==> config.mk <==
export PLATFORM = ihp-sg13g2
export DESIGN_NAME = ld_rs
export DESIGN_NICKNAME = d
export VERILOG_FILES = /design/src/rtl/ld_pkg.sv /design/src/rtl/ld_rs_pick.sv /design/src/rtl/ld_rs.sv
export SDC_FILE = /design/constraint.sdc
export NUM_CORES = 1
export LEC_CHECK = 0
export ABC_AREA = 0
export BUFFER_PORTS_ARGS = -buffer_cell sg13g2_buf_2
export CAP_MARGIN = 20
export CORE_MARGIN = 22
export CORE_UTILIZATION = 32
export DETAILED_ROUTE_END_ITERATION = 8
export PLACE_DENSITY = 0.5
export RECOVER_POWER = 50
export SKIP_CTS_REPAIR_TIMING = 1
export SLEW_MARGIN = 10
export SYNTH_ARGS = -nofsm -noshare
export SYNTH_HDL_FRONTEND = slang
export SYNTH_SLANG_ARGS = --single-unit
==> constraint.sdc <==
create_clock -name clk -period 5.5 [get_ports clk]
set_clock_uncertainty 0.15 [all_clocks]
set_input_delay 0.825 -clock clk [delete_from_list [all_inputs] [get_ports clk]]
set_output_delay 0.825 -clock clk [all_outputs]
set_load 0.02 [all_outputs]
==> src/rtl/ld_pkg.sv <==
// ld_pkg: shared opcode constants, tag width and the load reservation station entry record
package ld_pkg;
    localparam int TAG_W = 6;
    localparam logic [3:0] OP_LD = 4'd4;
    localparam logic [3:0] OP_LDR = 4'd5;
    typedef struct packed {
        logic valid;
        logic [3:0] op;
        logic [15:0] pc;
        logic r0;
        logic [15:0] v0;
        logic r1;
        logic [15:0] v1;
    } entry_t;
endpackage

==> src/rtl/ld_rs_pick.sv <==
// ld_rs_pick: N-way selector returning the highest-age ready entry, lowest index on ties
module ld_rs_pick #(
    parameter int N = 4,
    parameter int IW = 2
) (
    input  logic [N-1:0]       ready_i,
    input  logic [N-1:0][1:0]  age_i,
    output logic [IW-1:0]      idx_o,
    output logic               hit_o
);
    logic [1:0] best;
    // Only a strictly older entry displaces an earlier pick, so equal ages favour the lower index
    always_comb begin
        idx_o = '0;
        hit_o = 1'b0;
        best = '0;
        for (int i = 0; i < N; i++) begin
            if (ready_i[i] && (!hit_o || age_i[i] > best)) begin
                idx_o = IW'(i);
                hit_o = 1'b1;
                best = age_i[i];
            end
        end
    end
endmodule

==> src/rtl/ld_rs.sv <==
// ld_rs: four-entry load reservation station with CDB snooping and single-cycle issue pulses; LD_RS_OLDEST_FIRST_EN selects oldest-first issue
module ld_rs
    import ld_pkg::*;
#(
    parameter logic [TAG_W-1:0] BASE_ID = 6'd16,
    parameter int N = 4
) (
    input  logic             clk,
    input  logic             rst,
    input  logic             d_valid,
    input  logic [3:0]       d_op,
    input  logic [15:0]      d_pc,
    input  logic             d_r0,
    input  logic             d_r1,
    input  logic [15:0]      d_v0,
    input  logic [15:0]      d_v1,
    output logic [TAG_W-1:0] free_id,
    output logic             full,
    input  logic             cdb_valid,
    input  logic [TAG_W-1:0] cdb_rs_num,
    input  logic [15:0]      cdb_data,
    input  logic             ld_busy,
    output logic             valid,
    output logic [TAG_W-1:0] rs_num,
    output logic [3:0]       op,
    output logic [15:0]      pc,
    output logic [15:0]      val0,
    output logic [15:0]      val1
);
    localparam int IW = 2;

    entry_t e_q [N];
    entry_t e_d [N];
    logic [N-1:0] rdy;
    logic [N-1:0][1:0] age_w;
    logic [IW-1:0] fidx, pidx;
    logic hit, issue, take, byp0, byp1;
    logic valid_q;
    logic [TAG_W-1:0] rs_num_q;
    logic [3:0] op_q;
    logic [15:0] pc_q, val0_q, val1_q;

    // Lowest free slot and fullness come from pre-edge state only
    always_comb begin
        full = 1'b1;
        fidx = '0;
        for (int i = N - 1; i >= 0; i--) begin
            if (!e_q[i].valid) begin
                full = 1'b0;
                fidx = IW'(i);
            end
        end
    end

    // An entry may issue once both operands are present
    always_comb begin
        for (int i = 0; i < N; i++) rdy[i] = e_q[i].valid && e_q[i].r0 && e_q[i].r1;
    end

    assign free_id = BASE_ID + TAG_W'(fidx);
    assign take = d_valid && !full;
    assign issue = !ld_busy && !valid_q && hit;
    assign byp0 = cdb_valid && !d_r0 && d_v0[TAG_W-1:0] == cdb_rs_num;
    assign byp1 = cdb_valid && !d_r1 && d_op != OP_LD && d_v1[TAG_W-1:0] == cdb_rs_num;

`ifdef LD_RS_OLDEST_FIRST_EN
    logic [N-1:0][1:0] age_q, age_d;
    // New entries start at age 0; every other live entry ages by one per dispatch, saturating
    always_comb begin
        for (int i = 0; i < N; i++) begin
            age_d[i] = age_q[i];
            if (take && fidx == IW'(i)) age_d[i] = 2'd0;
            else if (take && e_q[i].valid && age_q[i] != 2'd3) age_d[i] = age_q[i] + 2'd1;
        end
    end

    // Age register file
    always_ff @(posedge clk or posedge rst) begin
        if (rst) age_q <= '0;
        else age_q <= age_d;
    end
    assign age_w = age_q;
`else
    assign age_w = '0;
`endif

    ld_rs_pick #(.N(N), .IW(IW)) u_pick (
        .ready_i (rdy),
        .age_i   (age_w),
        .idx_o   (pidx),
        .hit_o   (hit)
    );

    // Entry update: CDB capture, free on issue, then dispatch write with same-cycle CDB bypass
    always_comb begin
        for (int i = 0; i < N; i++) begin
            e_d[i] = e_q[i];
            if (cdb_valid && e_q[i].valid && !e_q[i].r0 && e_q[i].v0[TAG_W-1:0] == cdb_rs_num) begin
                e_d[i].r0 = 1'b1;
                e_d[i].v0 = cdb_data;
            end
            if (cdb_valid && e_q[i].valid && !e_q[i].r1 && e_q[i].v1[TAG_W-1:0] == cdb_rs_num) begin
                e_d[i].r1 = 1'b1;
                e_d[i].v1 = cdb_data;
            end
            if (issue && pidx == IW'(i)) e_d[i].valid = 1'b0;
            if (take && fidx == IW'(i)) begin
                e_d[i].valid = 1'b1;
                e_d[i].op = d_op;
                e_d[i].pc = d_pc;
                e_d[i].r0 = d_r0 || byp0;
                e_d[i].v0 = byp0 ? cdb_data : d_v0;
                e_d[i].r1 = d_op == OP_LD || d_r1 || byp1;
                e_d[i].v1 = byp1 ? cdb_data : d_v1;
            end
        end
    end

    // Entry storage and issue bus; valid is a one-cycle pulse since issue requires valid_q low
    always_ff @(posedge clk or posedge rst) begin
        if (rst) begin
            for (int i = 0; i < N; i++) e_q[i] <= '0;
            valid_q <= 1'b0;
            rs_num_q <= '0;
            op_q <= '0;
            pc_q <= '0;
            val0_q <= '0;
            val1_q <= '0;
        end else begin
            for (int i = 0; i < N; i++) e_q[i] <= e_d[i];
            valid_q <= issue;
            if (issue) begin
                rs_num_q <= BASE_ID + TAG_W'(pidx);
                op_q <= e_q[pidx].op;
                pc_q <= e_q[pidx].pc;
                val0_q <= e_q[pidx].v0;
                val1_q <= e_q[pidx].v1;
            end
        end
    end

    assign valid = valid_q;
    assign rs_num = rs_num_q;
    assign op = op_q;
    assign pc = pc_q;
    assign val0 = val0_q;
    assign val1 = val1_q;
endmodule
; Word-level counts from Yosys, hierarchy flattened
; Index checks and enable logic that the tools add are counted.
; W data, S select, Z words.
[classes]
addsub = 2
mul = 0
div_mod_pow = 0
n_lt_le_gt_ge = 1
eq_ne = 18
n_shift = 0
mux = 36
bitwise = 1
reduce_logical = 80
[op_table]
columns = operator, count
row1 = $mux W55, 4
row2 = $mux W17, 8
row3 = $bmux W55 S2, 1
row4 = $mux W54, 2
row5 = $eq A6 B6 Y1, 10
row6 = $logic_and A1 B1 Y1, 47
row7 = $mux W16, 2
row8 = $reduce_bool A2 Y1, 12
row9 = $logic_not A1 Y1, 16
row10 = $mux W1, 13
row11 = $add A5 B2 Y6 const A, 2
row12 = $mux W2, 6
row13 = $eq A2 B2 Y1 const B, 4
row14 = $eq A2 B1 Y1 const B, 2
row15 = $eq A4 B3 Y1 const B, 1
row16 = $logic_not A2 Y1, 2
row17 = $ne A4 B3 Y1 const B, 1
row18 = $ge A3 B3 Y1 const B, 1
row19 = $logic_or A1 B1 Y1, 3
row20 = $not A2 Y3, 1
[totals]
regBits = 279
latch_bits = 0
ram_bits = 0
romBits = 0
output_inout_bits = 66
elab_cells = 172
memories = 0

; Logic depth before layout (Yosys ltp)
; Gate-level depths: netlist of run 1.
[logic_depth]
ltp_word = 16
depth_mapped = 10
ltp_nobuf = 5

; By module
; From an unflattened synthesis of run 1, not the netlist that was laid out.
[unflattened]
cells_unflattened = 1196
area_unflattened_um2 = 25733.3
[by_module_without_submodules]
columns = mod, instances, cells_each, area_each_um2, seq_area_each_um2
row1 = ld_rs, 1, 1149, 25256.3, 13520.9
row2 = ld_rs_pick, 1, 47, 477.0, 0.0

; Worst setup path after synthesis of run 1
; No wires, ideal clock.
[synth_timing]
path_type = input -> register
from = in cdb_rs_num[2]
to = reg e_q[72] (netlist name)
setup_time_ns = 0.127
arrival_ns = 1.817
path_slack_ns = 3.406
cell_stages = 8
path_buffers = 3
path_cell_list = buf_16 > xor2_1 > nor4_2 > and2_1 > buf_8 > a21oi_2 > buf_8 > o21ai_1
[synth_between]
elab_chain_len = 4
elab_cells_between_ends = 7
classes_between = eq/ne: 2 / mux: 2 / reduce/logical: 3
[synth_lines]
columns = item, line_no
row1 = "start, declared", ld_rs.sv:20  ; input logic [TAG_W-1:0] cdb_rs_num,
row2 = $eq A6 B6 Y1, ld_rs.sv:63  ; assign byp0 = cdb_valid && !d_r0 && d_v0[TAG_W-1:0] == cdb_rs_num;
row3 = $logic_and A1 B1 Y1, ld_rs.sv:63
row4 = $mux W16, ld_rs.sv:112  ; e_d[i].v0 = byp0 ? cdb_data : d_v0;
row5 = $mux W55, ld_rs.sv:107  ; if (take && fidx == IW'(i)) begin
; Several ways; a longest one is shown, not always the timed one.
; A chain may end at the register's enable or synchronous reset.

; Worst setup path after layout of run 1
[layout_timing]
from = in cdb_rs_num[3]
to = reg e_q[165] (netlist name)
[layout_between]
elab_chain_len = 4
elab_cells_between_ends = 7
classes_between = eq/ne: 2 / mux: 2 / reduce/logical: 3
[layout_lines]
columns = item, line_no
row1 = $eq A6 B6 Y1, ld_rs.sv:64  ; assign byp1 = cdb_valid && !d_r1 && d_op != OP_LD && d_v1[TAG_W-1:0] == cdb_rs_num;
row2 = $logic_and A1 B1 Y1, ld_rs.sv:64
row3 = $mux W16, ld_rs.sv:114  ; e_d[i].v1 = byp1 ? cdb_data : d_v1;
row4 = $mux W55, ld_rs.sv:107
; Several ways; a longest one is shown, not always the timed one.

==> impl_metrics.toml, run 1 <==
[outcome]
status = "complete, no violations"

[clocking]
clock_sinks = 276
clk_pin_slew_ps = 20
cts_buffers = 44
h-tree-depth = 3
clk_latency_ps = 270
clock_path_buffers = 3
cts_root_buf = "buf_16"
cts_tree = "built"

[min_path]
min_path_type = "reg -> reg"
hp-start = "pc[7]"

[worst_setup_path]
path_class = "in -> reg"
worstSetupStartpoint = "cdb_rs_num[3]"
endpoint = "e_q[165]"
r2r_start = "e_q[71]"
critPathRequiredTime_ps = 5480
crit_arrival_ps = 2760
cp_max_fo = 8
setup.worst_path.start_class = "input port"
r2r_end = "pc[13]"
r2r_cells = 9
r2r_slack_ps = 3110
crit_path_end_kind = "register"

[drt]
wl_metal3_um = 30080
wl_metal2_um = 34020
drc_errors = 0
wl_per_cell_um = 41.75
via_per_inst = 7.089
topRoutingLayerUsed = "Metal4"
drtIter0Drc = 639
ant_nets = 0
routed_wl_um = 65470
dr_wl_metal4_um = 1370
dr.pass1.iters = 5
vias = 11120

[sta]
slew_headroom = 0.7864
drv_fanout = 0
holdWs_ps = 125.2
fin_crit_sh = 0.5068
setup_tns_ps = 0
max_freq_mhz = 358.7
setup-violations-final = 0
hold_viol = 0
rsz0062_at_grt = "no"
min_period_ps = 2787
slew_violations = 0
worst_slew_pin_slew_ps = 535.6

[global_route]
grt_pass1_wl_um = 95220
grt_pass1_vias = 11840
overflow = 0
antenna_found_initial = 0
gr-usage-all-layers = 0.07959
grt_max_degree = 9

[finish]
antenna_cells = 0
fin_util = 0.3706
nets = 1645
drive_above_1_share = 0.09120
syn_to_final_growth_pct = 13.76

[placement]
gp_congestion = 0.5176
dpl.hpwl_um = 50450
io_buffers = 139

[floorplan]
core_mm2 = 0.07722
chipHeight_um = 324.4
die_area_mm2 = 0.1052
taps = 0
die_width_um = 324.4
start_util = 0.3258
std_cell_rows = 73
ioPinCount = 147

[power_and_ir_drop]
powerDensity_mw_per_mm2 = 300.5
ir_drop_mv = 5.980
power.total_mw = 8.601
p_leak_nw = 3202

[synth]
ys_types = 34
synth.top_cell.area_share = 0.5375
synth_ff_type = "dfrbpq_1"
ys_warn_count = 1
synth_top_area_cell = "dfrbpq_1"
avgSynthCellArea_um2 = 19.15
syn-cell-area_mm2 = 0.02516
syn_inst = 1314
seq_area_frac_synth = 0.5375
synth_seq_cells = 276
synth.area.top_cells = "dfrbpq_1 (54%), mux2_1 (9.5%), a221oi_1 (7.8%), o21ai_1 (4.8%), a22oi_1 (2.8%)"

[flow_run]
timing.max_cap.violations = 0
==> stage by stage <==
step | setup slack, ps | cell area, um^2 | cells
2_1_floorplan | 1962 | 25200 | 1319
3_3_place_gp | 2573 | 26500 | 1518
3_5_place_dp | 2534 | 26500 | 1518
4_1_cts | 2843 | 28730 | 1568
5_1_grt | 2605 | 28620 | 1568
6_report | 2713 | 28620 | 1568
==> final cells by class <==
| cell class | instances | area [um^2] |
|---|---|---|
| multi-input combinational | 842 | 9947 |
| tie | 7 | 50.80 |
| timing repair buffer | 322 | 2482 |
| inverter | 71 | 386.5 |
| clock buffer | 49 | 2223 |
| clock inverter | 1 | 10.89 |
| sequential | 276 | 13520 |
| fill | 4888 | 48600 |
==> kinds of logic after synthesis <==
logic type	after synthesis	share of synthesized area
AO/OA/AOI/OAI	356	0.1648
AND/OR/NAND/NOR	295	0.1013
flip-flops	276	0.5375
buffers and inverters	194	0.06664
multiplexers	132	0.09521
XOR/XNOR	59	0.03404
other	2	0.0005770
==> where the power goes <==
part / total (mW) / switching [mW] / internal (mW)
Combinational: 2.28 / 1.26 / 1.02
Clock: 1.94 / 0.645 / 1.30
Sequential: 4.37 / 0.370 / 4.00
Total: 8.60 / 2.28 / 6.32
==> synth_stat cells (3+ instances only) <==
| cell type | instances |
|---|---|
| nor2_2 | 3 |
| o21ai_1 | 132 |
| and3_1 | 6 |
| buf_8 | 11 |
| xor2_1 | 46 |
| buf_2 | 38 |
| xnor2_1 | 13 |
| nor2_1 | 74 |
| or2_1 | 5 |
| a21o_1 | 4 |
| buf_4 | 10 |
| nand2_1 | 61 |
| nand4_1 | 3 |
| a22oi_1 | 66 |
| mux2_1 | 132 |
| buf_1 | 62 |
| nor4_1 | 9 |
| nand2b_1 | 62 |
| a21oi_2 | 8 |
| a221oi_1 | 136 |
| nand3b_1 | 8 |
| nor3_1 | 40 |
| inv_1 | 71 |
| nor2b_1 | 8 |
| dfrbpq_1 | 276 |
| and2_1 | 9 |
| a21oi_1 | 10 |
==> critical path, stage by stage <==
cell	delay [ps]
buf_1	170
xnor2_1	140
nand4_1	210
nor3_1	440
buf_1	250
a21o_1	190
buf_1	180
buf_1	230
a221oi_1	120
==> layout by cell type, fill, tap and decap left out, types with 10 or more instances in the layout <==
cell type / Yosys / routed
dfrbpq_1: 276 / 276
buf_1: 62 / 242
a221oi_1: 136 / 136
mux2_1: 132 / 132
o21ai_1: 132 / 132
buf_2: 38 / 80
nor2_1: 74 / 74
inv_1: 71 / 71
a22oi_1: 66 / 66
nand2b_1: 62 / 62
nand2_1: 61 / 61
buf_16: 2 / 49
xor2_1: 46 / 46
nor3_1: 40 / 40
xnor2_1: 13 / 13
a21oi_1: 10 / 10
==> how the worst min path moves through the flow <==
| stage | to | slack (ps) | cells after the start |
|---|---|---|---|
| 5_1_grt | pc[4] | 140 | 2 |
| 4_1_cts | pc[7] | 130 | 2 |
| 2_1_floorplan | e_q[171] | 130 | 2 |
| 3_3_place_gp | pc[7] | 120 | 2 |
| 3_5_place_dp | pc[7] | 130 | 2 |
| 6_report | pc[7] | 130 | 2 |
==> layer usage <==
| layer | global-route usage | vias up |
|---|---|---|
| Metal5 | 0 | - |
| Metal4 | 0 | 0 |
| Metal3 | 0.1314 | 216 |
| Metal2 | 0.1930 | 5401 |
| Metal1 | - | 5498 |
==> registers in the layout, summed over array words and instances, names as in the netlist <==
| register | cells |
|---|---|
| rs_num | 3 |
| val0 | 16 |
| pc | 16 |
| val1 | 16 |
| op | 4 |
| valid | 1 |
| e_q | 220 |
(Power assumes the default switching activity.)
==> run 2, diff against run 1 <==
- PLACE_DENSITY: 0.5 -> 0.48
- clock period: 5.5 -> 2.6 ns (I/O delays scaled with it)
==> run 2 against run 1 <==
  * Sequential share of layout area shrank 0.23 points
  * Total power grew 110%
  * Global-route usage up 0.19 points
  * Die area is the same
  * Via count increased by 0.60%
  * Register-to-register slack got worse by 2700 ps
  * First-iteration DRC count down 10%
  * Final cell count rose by 0.89%
  * Combinational power increased by 110%
  * Highest routed layer is now Metal5
==> impl_metrics.toml, run 2 (synthesized netlist as in run 1, its figures left out) <==
[sta]
setup_tns_ps = 0
slew_headroom = 0.8001
worst_slew_pin_slew_ps = 501.3
drv_fanout = 0
setup-violations-final = 0
fin_crit_sh = 0.8323
min_period_ps = 2164
rsz0062_at_grt = "no"
hold_viol = 0
slew_violations = 0
max_freq_mhz = 462.1

[placement]
dpl.hpwl_um = 51600
io_buffers = 139
gp_congestion = 0.5122
placed_cells = 1531

[clocking]
cts_buffers = 44
cts_root_buf = "buf_16"
clock_path_buffers = 3
h-tree-depth = 3
clk_pin_slew_ps = 20
clk_latency_ps = 270
clock_sinks = 276
cts_tree = "built"

[drt]
drtIter0Drc = 575
dr.pass1.iters = 5
vias = 11180
routed_wl_um = 66810
via_per_inst = 7.068
ant_nets = 0
drc_errors = 0
wl_per_cell_um = 42.23

[floorplan]
die_area_mm2 = 0.1052
ioPinCount = 147
taps = 0
std_cell_rows = 73
core_mm2 = 0.07722
chipHeight_um = 324.4
start_util = 0.3258
die_width_um = 324.4

[worst_setup_path]
cp_common_cell = "buf_1"
critPathRequiredTime_ps = 2590
crit_arrival_ps = 2150
path_class = "reg -> reg"
setup.worst_path.start_class = "register"
crit_chain = "and3_1, buf_1, nor2b_1, buf_1, buf_1, a221oi_1, nand2b_1, o21ai_1"
cp_max_fo = 8
cp_slowest_cell = "nor2b_1"
cpPeakStageDelay_ps = 440
crit_path_end_kind = "register"

[finish]
nFillCells = 4877
syn_to_final_growth_pct = 14.32
layout_commonest_cell = "dfrbpq_1"
largest-register = "e_q"
regArea_mm2 = 0.01352
nets = 1658
final_cells = 1582
antenna_cells = 0
drive_above_1_share = 0.09861
layout_common_cells = "dfrbpq_1 (276), buf_1 (242), a221oi_1 (136), mux2_1 (132), o21ai_1 (132)"
multi_input_area_mm2 = 0.009947
largest_reg_flops = 220

[global_route]
gr-usage-all-layers = 0.08146
grt_pass1_wl_um = 97200
grt_max_degree = 9
grt_pass1_vias = 11930
antenna_found_initial = 0
overflow = 0

[outcome]
status = "complete, no violations"

[min_path]
min_path_type = "reg -> reg"

[power_and_ir_drop]
clock_power_share = 0.227
p_sw_mw = 4.894
pwr-share-comb = 0.266
seqPwrFrac = 0.507
p_leak_nw = 3194
switching_share = 0.2671
p_int_mw = 13.42
power.total_mw = 18.32
powerDensity_mw_per_mm2 = 637.0
ir_drop_mv = 7.532

[flow_run]
timing.max_cap.violations = 0
## run 2: cell count changes in the layout (fill, tap and decap cells not counted), sizes merged
cell / before / now
buf: 371 / 385
## run 2: power groups by stage
stage               registers, mW  logic [mW]  clock network, mW
floorplan                    9.23        3.29                  0
global placement             9.33        4.95                  0
detailed placement           9.35        4.95                  0
CTS                          9.30        4.98               4.17
global route                 9.43        5.43               4.33
finish                       9.29        4.87               4.15
## run 2: cell type report
cell class,count,share of cell area
inverters,71,0.01344
flip-flops and latches,276,0.4701
clock inverters,1,0.0001893
tie cells,7,0.001766
clock buffers,50,0.07810
repair buffers,335,0.09059
multi-input cells,842,0.3458
## run 2: per-layer routing
| layer | routed length (um) | track usage |
|---|---|---|
| Metal5 | 118 | 0 |
| Metal4 | 1700 | 0.0009261 |
| Metal3 | 30390 | 0.1334 |
| Metal2 | 34600 | 0.1980 |
## run 2: worst max-delay path, delay by kind of cell (launching register included)
kind                   cells  cell delay (ps)
and+or+nand+nor            3              740
buffers and inverters      3              710
AOI/OAI and AO/OA          2              210
DFF                        1              210
## run 2: final timing paths
kind,start,to,slack [ps],depth (start not counted)
setup / recovery,e_q[88],pc[12],440,8
hold / removal,pc[4],pc[4],130,2
setup reg to reg,e_q[88],pc[12],440,8
hold reg to reg,pc[4],pc[4],130,2
max in group asynchronous,rst,e_q[49],1030,5
min in group asynchronous,rst,e_q[165],470,2
## run 2: metrics by stage
stage	cell area [um^2]	setup WS, ps	hold slack, ps	util
after floorplan	25200	644.0	129.0	-
after global placement	26620	333.3	124.0	0.3447
after detailed placement	26620	325.9	124.4	0.3447
after CTS	28870	427.3	133.0	0.3739
after global routing	28760	238.2	136.2	0.3725
final	28760	436.0	128.1	0.3725
==> run 3, diff against run 2 <==
- ABC_AREA: 0 -> 1
- PLACE_DENSITY: 0.48 -> 0.49
- clock period: 2.6 -> 1.96 ns (I/O delays scaled with it)
==> run 3 against run 2 <==
  * Area after synthesis increased by 20%
  * Register-to-register slack got worse by 230 ps
  * Non-clock buffer count increased by 84
  * Combinational power increased by 85%
  * Total power increased by 46%
  * Maximum frequency increased by 23%
  * Largest power group unchanged
  * Sequential share of layout area decreased by 6.7 points
  * Final cell count increased by 55%
  * First-iteration DRC count increased by 15%
==> impl_metrics.toml, run 3 <==
[outcome]
status = "complete, no violations"

[min_path]
min_path_type = "in -> reg"

[floorplan]
core_mm2 = 0.09406
die_area_mm2 = 0.1235
ioPinCount = 147
chipHeight_um = 351.4
start_util = 0.3215
taps = 0
die_width_um = 351.4
std_cell_rows = 81

[synth]
synth_commonest_cells = "nand2_1 (489), nor2_1 (324), dfrbpq_1 (276)"
syn_inst = 2165
synth_top_area_cell = "dfrbpq_1"
seq_area_frac_synth = 0.4472
syn-cell-area_mm2 = 0.03024
avgSynthCellArea_um2 = 13.97
synth_seq_cells = 276
synth.area.top_cells = "dfrbpq_1 (45%), nand2_1 (12%), nor2_1 (7.8%), nand3_1 (6.0%), nand2_2 (4.2%)"
yosysMostFrequentCell = "nand2_1"
ys_warn_count = 1
ys_types = 33
synth_ff_type = "dfrbpq_1"
synth.top_cell.area_share = 0.4472

[placement]
placed_cells = 2397
dpl.hpwl_um = 63990
io_buffers = 139
gp_congestion = 0.5269
dp_slack_ps = 70.28

[drt]
wl_metal3_um = 41860
via_per_inst = 5.979
drtIter0Drc = 659
dr.pass1.iters = 5
routed_wl_um = 79650
ant_nets = 0
dr_wl_metal4_um = 1564
drc_errors = 0
wl_per_cell_um = 32.46
vias = 14670
wl_metal2_um = 35970

[sta]
hold_viol = 0
setup_tns_ps = 0
rsz0062_at_grt = "no"
slew_violations = 0
max_freq_mhz = 569.7
setup-violations-final = 0
fin_crit_sh = 0.8956
min_period_ps = 1755
worst_slew_pin_slew_ps = 331.4
drv_fanout = 0
slew_headroom = 0.8678
fin_ws_ps = 204.7

[finish]
antenna_cells = 0
syn_to_final_growth_pct = 11.02
largest-register = "e_q"
layout_commonest_cell = "nand2_1"
drive_above_1_share = 0.1548
final_cells = 2454
nets = 2531
largest_reg_flops = 220
layout_common_cells = "nand2_1 (489), nor2_1 (324), dfrbpq_1 (276), buf_1 (239), nand3_1 (199)"
fin_util = 0.3569

[worst_setup_path]
cpPeakStageDelay_ps = 310
critPathRequiredTime_ps = 1970
path_class = "reg -> reg"
crit_family = "buffers and inverters"
crit_chain = "nand2_2, nor2_2, nor2_2, nand3_1, buf_4, buf_1, buf_1, buf_1, nand3_1, nand3_1, nand2_1, nand2_2"
cp_max_fo = 8
crit_path_end_kind = "register"
crit_arrival_ps = 1760
cp_slowest_cell = "dfrbpq_1"
worst-path-buf-inv = 4
setup.worst_path.start_class = "register"

[power_and_ir_drop]
p_leak_nw = 3922
powerDensity_mw_per_mm2 = 799.3
ir_drop_mv = 14.34

[global_route]
grt_pass1_vias = 15580
grt_pass1_wl_um = 117200
antenna_found_initial = 0
gr-usage-all-layers = 0.08430
overflow = 0
grt_max_degree = 9

[flow_run]
timing.max_cap.violations = 0

[clocking]
clock_path_buffers = 3
cts_buffers = 44
h-tree-depth = 3
cts_tree = "built"
clock_sinks = 276
cts_root_buf = "buf_16"
clk_latency_ps = 280
clk_pin_slew_ps = 30
[run 3: changes by cell type in the layout (fill, tap and decap cells not counted), sizes merged, moves of 10 or more]
| cell | before | now |
|---|---|---|
| nand2 | 61 | 606 |
| nor2 | 77 | 330 |
| nand3 | 2 | 199 |
| a221oi | 136 | 0 |
| mux2 | 132 | 1 |
| a21oi | 18 | 135 |
| buf | 385 | 463 |
| inv | 72 | 144 |
| nor2b | 8 | 67 |
| a22oi | 66 | 22 |
| o21ai | 132 | 88 |
| nand2b | 62 | 20 |
| xor2 | 46 | 25 |
| nor4 | 11 | 1 |
[run 3: logic make-up (layout without fill, tap and decap cells)]
logic type             Yosys count  in the layout  synth area share
AND/OR/NAND/NOR               1274           1274            0.3445
buffers and inverters          328            612            0.1135
flip-flops                     276            276            0.4472
AO/OA/AOI/OAI                  245            245           0.07499
XOR/XNOR                        39             39           0.01872
other                            2              7         0.0004801
multiplexers                     1              1         0.0006001
[run 3: worst paths after layout]
| check | to | start | slack (ps) | cells past startpoint |
|---|---|---|---|---|
| max reg2reg | pc[6] | e_q[164] | 200 | 12 |
| max in group asynchronous | e_q[85] | rst | 490 | 5 |
| max | pc[6] | e_q[164] | 200 | 12 |
| min reg2reg | rs_num[4] | rs_num[4] | 130 | 1 |
| min in group asynchronous | val0[14] | rst | 310 | 2 |
| min | e_q[214] | d_pc[15] | 50 | 3 |
[run 3: stage by stage]
stage	total power, mW	instance area (um^2)	hold WS, ps
final	26.83	33570	45.89
after global routing	28.47	33570	3.247
after CTS	27.02	33600	-9.342
after detailed placement	21.49	31360	127.3
after global placement	21.42	31360	124.9
after floorplan	19.16	30280	118.0
[run 3: per-layer routing]
metal / part of all wire / GRT usage / vias to the layer above
Metal4: 0.020 / 0.0005875 / 13
Metal1: - / - / 7609
Metal5: 0.0032 / 0.0006098 / -
Metal2: 0.45 / 0.1758 / 6811
Metal3: 0.53 / 0.1608 / 240
[run 3: area by class of cell]
cell class                 instances  area [um^2]
sequential                       276        13520
clock buffer                      49         2223
multi-input combinational       1559        13270
fill                            6270        60490
clock inverter                     1        10.89
timing repair buffer             419         3672
tie                                7        50.80
inverter                         143        821.9
[run 3: power by group]
| part | switching [mW] | internal (mW) |
|---|---|---|
| Clock | 1.85 | 3.64 |
| Combinational | 5.63 | 3.38 |
| Sequential | 1.05 | 11.3 |
| Total | 8.53 | 18.3 |
[run 3: worst min-delay path, cell delays in order]
cell,delay [ps]
buf_2,60
nand2_1,40
o21ai_1,40
